`config.mk`:
```
export PLATFORM = asap7
export DESIGN_NAME = pattern_player
export DESIGN_NICKNAME = d
export VERILOG_FILES = /design/src/rtl/pattern_pkg.sv /design/src/rtl/rate_divider.sv /design/src/rtl/pattern_player.sv
export SDC_FILE = /design/constraint.sdc
export NUM_CORES = 1
export LEC_CHECK = 0
export ABC_CLOCK_PERIOD_IN_PS = 890
export CAP_MARGIN = 10
export CORE_ASPECT_RATIO = 0.5
export CORE_UTILIZATION = 45
export CORNER = TC
export CTS_BUF_LIST = BUFx8_ASAP7_75t_R
export CTS_CLUSTER_DIAMETER = 30
export DETAILED_ROUTE_END_ITERATION = 8
export DONT_BUFFER_PORTS = 1
export GPL_TIMING_DRIVEN = 0
export HOLD_SLACK_MARGIN = 3.0
export PLACE_DENSITY = 0.61
export REMOVE_ABC_BUFFERS = 1
export SYNTH_ARGS = -nofsm -noshare
export SYNTH_HDL_FRONTEND = slang
export SYNTH_SLANG_ARGS = --single-unit
```
`constraint.sdc`:
```
# times in ps, capacitances in fF
create_clock -name CLK_50 -period 890 [get_ports CLK_50]
set_input_delay 267 -clock CLK_50 [delete_from_list [all_inputs] [get_ports CLK_50]]
set_output_delay 267 -clock CLK_50 [all_outputs]
set_load 5 [all_outputs]
```
`src/rtl/pattern_pkg.sv`:
```
// Shared encodings and defaults for the pattern player.
package pattern_pkg;

  typedef enum logic [1:0] {
    ModeLoop     = 2'b00,
    ModePingPong = 2'b01,
    ModeOneShot  = 2'b10,
    ModeHold     = 2'b11
  } mode_e;

  // One step per half second on a 50 MHz clock at rate 0.
  localparam int unsigned DefaultDivBase = 25_000_000;

endpackage

```
`src/rtl/rate_divider.sv`:
```
// Step-rate divider: period DIV_BASE >> rate_num clocks, one-cycle tick on terminal count.
module rate_divider
  import pattern_pkg::*;
#(
  parameter int unsigned RATE_W   = 3,
  parameter int unsigned DIV_BASE = DefaultDivBase
) (
  input  logic              clk,
  input  logic              reset,
  input  logic              run,
  input  logic [RATE_W-1:0] rate_num,
  input  logic              restart,
  output logic              tick
);

  localparam int unsigned CntW = (DIV_BASE > 1) ? $clog2(DIV_BASE) : 1;

  logic [CntW-1:0] cnt_q, cnt_d;
  logic [31:0]     period;
  logic            terminal;

  always_comb begin
    period   = DIV_BASE >> rate_num;
    // >= guards against a count left above the new terminal value.
    terminal = (32'(cnt_q) >= (period - 32'd1));
    tick     = run && !restart && terminal;
    cnt_d    = cnt_q;
    if (restart) begin
      cnt_d = '0;
    end else if (run) begin
      cnt_d = terminal ? '0 : cnt_q + CntW'(1);
    end
  end

  always_ff @(posedge clk) begin
    if (reset) begin
      cnt_q <= '0;
    end else begin
      cnt_q <= cnt_d;
    end
  end

endmodule

```
`src/rtl/pattern_player.sv`:
```
// Pattern ROM address sequencer: selectable sequence, step rate and playback mode.
module pattern_player
  import pattern_pkg::*;
#(
  parameter int unsigned SEQ_W    = 6,
  parameter int unsigned STEP_W   = 4,
  parameter int unsigned RATE_W   = 3,
  parameter int unsigned DIV_BASE = DefaultDivBase
) (
  input  logic                    CLK_50,
  input  logic                    reset,
  input  logic                    seq_up,
  input  logic                    seq_dn,
  input  logic                    rate_up,
  input  logic                    rate_dn,
  input  logic                    run,
  input  logic [1:0]              mode,
  output logic [SEQ_W+STEP_W-1:0] rom_addr,
  output logic                    step_tick,
  output logic [SEQ_W-1:0]        seq_num,
  output logic [RATE_W-1:0]       rate_num,
  output logic                    done,
  output logic                    dir
);

  localparam logic [STEP_W-1:0] LastStep   = '1;
  localparam logic [STEP_W-1:0] PenultStep = STEP_W'(2**STEP_W - 2);
  localparam logic [RATE_W-1:0] RateMax    = '1;

  // Bit order: seq_up, seq_dn, rate_up, rate_dn.
  logic [3:0] btn, prev_q, ev;

  logic [SEQ_W-1:0]        seq_q, seq_d;
  logic [RATE_W-1:0]       rate_q, rate_d;
  logic [STEP_W-1:0]       step_q, step_d;
  logic                    dir_q, dir_d;
  logic                    done_q, done_d;
  logic [1:0]              mode_q;
  logic [SEQ_W+STEP_W-1:0] addr_q, addr_d;
  logic                    tick_q, advance;

  logic  seq_change, rate_change, mode_change, div_tick;
  mode_e mode_cur;

  assign btn      = {seq_up, seq_dn, rate_up, rate_dn};
  assign ev       = btn & ~prev_q;
  assign mode_cur = mode_e'(mode);

  always_comb begin
    rate_d = rate_q;
    if (ev[1] && !ev[0] && (rate_q != RateMax)) begin
      rate_d = rate_q + RATE_W'(1);
    end else if (ev[0] && !ev[1] && (rate_q != '0)) begin
      rate_d = rate_q - RATE_W'(1);
    end
    rate_change = (rate_d != rate_q);
  end

  always_comb begin
    seq_d = seq_q;
    if (ev[3] && !ev[2]) begin
      seq_d = seq_q + SEQ_W'(1);
    end else if (ev[2] && !ev[3]) begin
      seq_d = seq_q - SEQ_W'(1);
    end
    seq_change = (seq_d != seq_q);
  end

  assign mode_change = (mode != mode_q);

  rate_divider #(
    .RATE_W   (RATE_W),
    .DIV_BASE (DIV_BASE)
  ) u_rate_divider (
    .clk      (CLK_50),
    .reset    (reset),
    .run      (run),
    .rate_num (rate_q),
    .restart  (seq_change | rate_change),
    .tick     (div_tick)
  );

  always_comb begin
    step_d  = step_q;
    dir_d   = dir_q;
    done_d  = done_q;
    advance = 1'b0;
    if (seq_change) begin
      // A selection change restarts the pattern and overrides any same-cycle tick.
      step_d  = '0;
      dir_d   = 1'b0;
      done_d  = 1'b0;
      advance = 1'b1;
    end else begin
      if (mode_change) begin
        done_d = 1'b0;
      end
      if (mode_cur == ModeLoop) begin
        dir_d = 1'b0;
      end
      if (div_tick) begin
        case (mode_cur)
          ModeLoop: begin
            step_d  = step_q + STEP_W'(1);
            advance = 1'b1;
          end
          ModePingPong: begin
            advance = 1'b1;
            if (!dir_q) begin
              if (step_q == LastStep) begin
                dir_d  = 1'b1;
                step_d = PenultStep;
              end else begin
                step_d = step_q + STEP_W'(1);
              end
            end else begin
              if (step_q == '0) begin
                dir_d  = 1'b0;
                step_d = STEP_W'(1);
              end else begin
                step_d = step_q - STEP_W'(1);
              end
            end
          end
          ModeOneShot: begin
            if (!done_d) begin
              if (step_q != LastStep) begin
                step_d  = step_q + STEP_W'(1);
                advance = 1'b1;
              end
              if ((step_q == PenultStep) || (step_q == LastStep)) begin
                done_d = 1'b1;
              end
            end
          end
          default: begin
          end
        endcase
      end
    end
    addr_d = {seq_d, step_d};
  end

  always_ff @(posedge CLK_50) begin
    if (reset) begin
      // High reset value keeps a button held through reset from firing.
      prev_q <= 4'b1111;
      seq_q  <= '0;
      rate_q <= '0;
      step_q <= '0;
      dir_q  <= 1'b0;
      done_q <= 1'b0;
      mode_q <= mode;
      addr_q <= '0;
      tick_q <= 1'b0;
    end else begin
      prev_q <= btn;
      seq_q  <= seq_d;
      rate_q <= rate_d;
      step_q <= step_d;
      dir_q  <= dir_d;
      done_q <= done_d;
      mode_q <= mode;
      addr_q <= addr_d;
      tick_q <= advance;
    end
  end

  assign rom_addr  = addr_q;
  assign step_tick = tick_q;
  assign seq_num   = seq_q;
  assign rate_num  = rate_q;
  assign done      = done_q;
  assign dir       = dir_q;

endmodule

```
# --- Yosys cells after proc, flatten, opt, wreduce, memory -nomap -nowiden ---
# Cells that the tools add are included.
# Widths: inputs -> output; s select.
word_totals:
  out_inout_bits: 22
  input_bits: 9
  elab_cells: 82
  ff_bits: 57
op_classes:
  eq_ne: 9
  n_reduce_logical: 20
  mux: 30
  shifts: 1
  addsub: 8
  n_bitwise: 3
  magnitude_cmp: 1
op_table:
  columns: ["op", "n"]
  rows:
  - ["$ge 25x32->1", 1]
  - ["$shr 25x3->32 const A", 1]
  - ["$sub 32x1->32 const B", 1]
  - ["$mux 4", 7]
  - ["$add 25x1->25 const B", 1]
  - ["$mux 25", 1]
  - ["$mux 1", 16]
  - ["$mux 6", 2]
  - ["$pmux 4 s3", 1]
  - ["$eq 4x4->1 const B", 2]
  - ["$logic_and 1x1->1", 8]
  - ["$add 6x1->6 const B", 1]
  - ["$mux 3", 2]
  - ["$ne 6x6->1", 1]
  - ["$reduce_or 2->1", 3]
  - ["$sub 6x1->6 const B", 1]
  - ["$logic_not 1->1", 5]
  - ["$add 4x1->4 const B", 1]
  - ["$and 4x4->4", 1]
  - ["$logic_not 4->1", 1]
  - ["$ne 4x4->1 const B", 1]
  - ["$not 4->4", 1]
  - ["$sub 4x1->4 const B", 1]
  - ["$add 3x1->3 const B", 1]
  - ["11 further kinds", 11]

# --- Longest topological paths before layout ---
depth:
  word_depth: 14
  ltp_mapped: 13
  depth_no_buf: 9

# --- Cells and area by module ---
# Synthesis repeated with hierarchy kept, for this count alone.
unflattened:
  hier_cells: 435
  hier_area_um2: 53.684
modules_own_cells:
  columns: ["module", "area_each_um2", "n_inst", "seq_area_each_um2", "cells_each"]
  rows:
  - ["rate_divider", 31.041, 1, 7.290, 258]
  - ["pattern_player", 22.643, 1, 6.415, 177]

# --- Least setup slack after synthesis ---
# Ideal clock, no wire load.
synth_path:
  path_kind: "input to register"
  from: "input run"
  to: "register u_rate_divider.cnt_q[19]"
  path_buffers: 0
  path_stages: 9
  slack_ps: 275.3
  setup_time_ps: 20.3
  arrival_time_ps: 594.3
  t_required_ps: 869.7
  path_cell_list: "INVx1 -> OR5x1 -> OR4x1 -> OR4x1 -> OR3x1 -> OR3x2 -> OR3x1 -> NAND2x1 -> AND3x1"
synth_rtl:
  columns: ["element", "line_no", "source"]
  rows:
  - ["start: declaration", "pattern_player.sv:16", "input logic run,"]
  - ["end signal: assignment", "rate_divider.sv:39", "cnt_q <= cnt_d;"]
  - ["end: declaration", "rate_divider.sv:18", "logic [CntW-1:0] cnt_q, cnt_d;"]

# --- Worst setup path in the final report ---
layout_path:
  from: "register rate_q[0], in the netlist rate_num[0]"
  to: "register u_rate_divider.cnt_q[6]"
layout_between:
  elab_chain_len: 7
  elab_cells_between_ends: 15
  classes_between: "add/sub (3); order compare (1); eq/ne (2); shift (1); mux (3); bitwise (1); reduce/logical (4)"
layout_rtl:
  columns: ["element", "line_no", "source"]
  rows:
  - ["start: declaration", "pattern_player.sv:34", "logic [RATE_W-1:0] rate_q, rate_d;"]
  - ["start signal: assignment", "pattern_player.sv:159", "rate_q <= rate_d;"]
  - ["branches (longest 7 deep; another with $sub 32x1->32)", null, null]
# Several ways; the timed one is not identified.
# A chain may end at the register's enable or synchronous reset.

==> qor.csv <==
stage,metric,value,unit
floorplan,horizontal die dimension,17.16,um
clocking,latest clock arrival within the worst-skew pair,52,ps
finish,total area of multi-input combinational cells,33.50,um2
sta,Relative slew margins,8.332,%
clocking,post-cts repair resize count,0,
sta,final hold vios,0,
finish,ant diodes,0,
job,max-cap check violation count,0,
power_and_ir_drop,peak supply drop,0.8679,mV
global_routing,wire length of the first global-routing pass,1616,um
placed_design,Setup Slack @ Placement,234.7,ps
routing,count of TritonRoute iterations in the first routing pass,3,
clocking,number of clock sinks seen by CTS,47,
critical_path,worst setup path class,reg2reg,
global_routing,vias in the first global route,3592,
sta,setup TNS,0,ps
routing,sum of M3 wire segment lengths after detailed routing,472,um
floorplan,Die ar.,164.4,um2
floorplan,vertical extent of the die,9.581,um
routing,M2 Routed Length,407,um
finish,"commonest cells after routing, fill and taps aside","47 x DFFHQNx1_ASAP7_75t_R, 38 x INVx1_ASAP7_75t_R, 34 x AND3x1_ASAP7_75t_R",
yosys,count of yosys warnings during synthesis,1,
yosys,Post-Syn Area per Cell,0.1160,um2
routing,Remaining DRCs,0,
critical_path,FF-to-FF setup slack,226,ps
sta,setup repair after global routing missed its margin,false,
routing,Total Routed Length,977,um
min_path,worst hold path stage count,2,
placed_design,placer congestion estimate,0.5344,
yosys,cell area after synthesis,51.73,um2
critical_path,CP arrival,710,ps
critical_path,r2r worst-path depth,9,
floorplan,number of ports placed on the die boundary,31,
min_path,Hold/Removal Path Class,reg2reg,
finish,count of filler cells inserted in the layout,572,
routing,wire length on M4,79,um
yosys,cells after synthesis,446,
sta,Final Worst Setup Slack,226.5,ps
min_path,Min-Delay Endpoint,u_rate_divider.cnt_q[2],
sta,minimum period implied by the final worst setup slack,663.5,ps
routing,drt via density,8.109,
critical_path,peak per-stage delay on the critical path,143,ps
critical_path,Critical-path top delay cell,INVx1_ASAP7_75t_R,
global_routing,total overflow reported by the global router,0,
routing,Antenna Nets Post-Route,0,
sta,pin slew with the least headroom to its limit,293.3,ps
finish,layout cell share with drive strength beyond 1,27.40,%
outcome,status,finished clean,
critical_path,CP cell instances,"INVx1, OR5x1, AO221x1, OA21x2, OAI21x1, AO32x1, NOR2x1, AND3x1, OA211x2",
routing,total via count after detailed routing,3811,
placed_design,port buffer count,0,
placed_design,post-detailed-placement half-perimeter wirelength,690.4,um
floorplan,core footprint,110.2,um2
finish,most common library cell in the layout ignoring fill and taps,DFFHQNx1_ASAP7_75t_R,
critical_path,Buffers & Inverters on Critical Path,1,
sta,highest clock rate,1507,MHz
clocking,Root Driver,BUFx8_ASAP7_75t_R,
critical_path,gate family responsible for the most delay along the worst path,compound AO/OA/AOI/OAI gates,
critical_path,highest fanout seen on the critical path,28,
global_routing,maximum number of pins on one net before global-route repair,36,
yosys,share of synthesized registers carrying an async set or reset,0,%
routing,DR iter-0 viols,104,
power_and_ir_drop,standby leakage power,50.25,nW
clocking,H-Tree Level Count,2,
critical_path,type of destination of the critical path,flip-flop,
clocking,maximum clock path buffer count,2,
clocking,clock-pin transition on the worst setup and hold timing paths,22,ps
sta,number of setup violations in the final report,0,
power_and_ir_drop,total design power,0.1275,mW
critical_path,type of element launching the critical path,flip-flop,
min_path,startpoint of the lowest-slack hold path,u_rate_divider.cnt_q[2],
yosys,number of distinct library cell variants in the gate-level netlist after synthesis,36,
yosys,total of flip-flops plus latches after synthesis,47,
yosys,sequential cell area fraction in the yosys report,26.49,%
routing,average wire length per cell after detail routing,2.079,um
critical_path,required time at the endpoint of the critical path,937,ps
critical_path,worst reg2reg path startpoint,rate_num[0],
finish,post-synthesis to final-layout area growth,-0.1131,%
floorplan,standard-cell row count,27,
finish,final net count,424,
sta,"Period Utilization, post-route",74.55,%
critical_path,worst flop-to-flop path endpoint,u_rate_divider.cnt_q[6],
clocking,clock tree from TritonCTS,done,
clocking,post-CTS setup buffer count,0,
yosys,top_reg_cell synth,DFFHQNx1_ASAP7_75t_R,
global_routing,total global-route track usage,7.336,%
finish,FF+latch area,13.71,um2
power_and_ir_drop,Power Density,2468,mW/mm2
sta,worst clock skew,3.984,ps
sta,number of slew-limit violations in the final report,0,
clocking,number of hold-repair buffers added at the cts stage,0,
clocking,number of CTS-inserted buffers,5,
floorplan,Initial Utilization,46.93,%
==> per-stage QoR <==
stage	util (%)	instances	cell area, um2	hold slack [ps]
2_1_floorplan	-	408	48.87	72.40
3_3_place_gp	45.77	462	50.45	76.27
3_5_place_dp	45.77	462	50.45	76.14
4_1_cts	46.88	470	51.67	77.05
5_1_grt	46.88	470	51.67	80.41
6_report	46.88	470	51.67	77.33
==> area by class of cell <==
class / count / share of cell area, %
inverter: 38 / 3.217
clock buffer: 5 / 1.693
clock inverter: 3 / 0.6772
sequential: 47 / 26.52
multi-input combinational: 323 / 64.84
tap: 54 / 3.047
==> routing by layer <==
layer	up-vias	global-route usage, %	part of all wire [%]
M4	23	2.182	8.1
M6	0	0	0
M5	0	1.127	1.7
M3	193	15.17	48
M1	1505	-	-
M2	2090	16.81	42
M7	-	0	0
==> report_power, final <==
group | internal, mW | switching (mW) | total (mW) | leakage [nW]
Clock | 0.0217 | 0.0253 | 0.0471 | 1.65
Sequential | 0.0638 | 0.00209 | 0.0659 | 10.4
Combinational | 0.00613 | 0.00834 | 0.0145 | 38.2
Total | 0.0917 | 0.0358 | 0.128 | 50.3
==> cell usage after synthesis (all sizes together) (2+ instances only) <==
cell	instances	area share (%)
OR2	18	3.0
AO32	5	1.1
AO221	6	1.7
OAI21	16	3.6
AOI221	2	0.79
INV	38	3.2
OA21	16	3.2
AND3	34	5.7
AOI21	7	1.6
NAND2	31	5.2
AO21	31	5.2
AO22	4	1.0
XOR2	3	0.93
BUF	38	5.5
OR4	11	2.2
AOI211	3	1.0
AND4	10	2.0
OR5	5	1.1
NAND3	2	0.62
OA22	2	0.56
XNOR2	17	5.3
AND5	3	0.68
NOR2	16	2.7
AND2	29	4.9
OR3	31	5.3
OA211	15	3.4
DFFHQN	47	26
==> flip-flops by register name, summed over array words and instances (netlist names) <==
register,cells
seq_num,6
prev_q,4
done,1
u_rate_divider.cnt_q,25
rate_num,3
mode_q,2
step_q,3
rom_addr,1
step_tick,1
dir,1
==> how the worst max path moves through the flow <==
stage | start | endpoint | slack [ps] | depth (start not counted)
floorplan | run | u_rate_divider.cnt_q[19] | 274 | 9
global placement | rate_num[0] | u_rate_divider.cnt_q[6] | 246 | 9
detailed placement | rate_num[0] | u_rate_divider.cnt_q[6] | 235 | 9
CTS | rate_num[0] | u_rate_divider.cnt_q[6] | 231 | 9
global route | rate_num[0] | u_rate_divider.cnt_q[6] | 199 | 9
finish | rate_num[0] | u_rate_divider.cnt_q[6] | 226 | 9
==> worst register-to-register path: cells and delay by family (launching register included) <==
kind,cells,stage delay [ps]
buf+inv,1,153
flops,1,140
simple gates,3,175
compound gates,5,192
==> logic make-up after synthesis <==
kind of cell | Yosys count | synth area share, %
adder cells (fa/ha/maj) | 1 | 0.2537
buffers and inverters | 76 | 8.737
AO/OA/AOI/OAI | 111 | 24.52
XOR/XNOR | 20 | 6.201
AND/OR/NAND/NOR | 191 | 33.79
flip-flops | 47 | 26.49
Note: power is estimated with default switching activity, not from simulation.
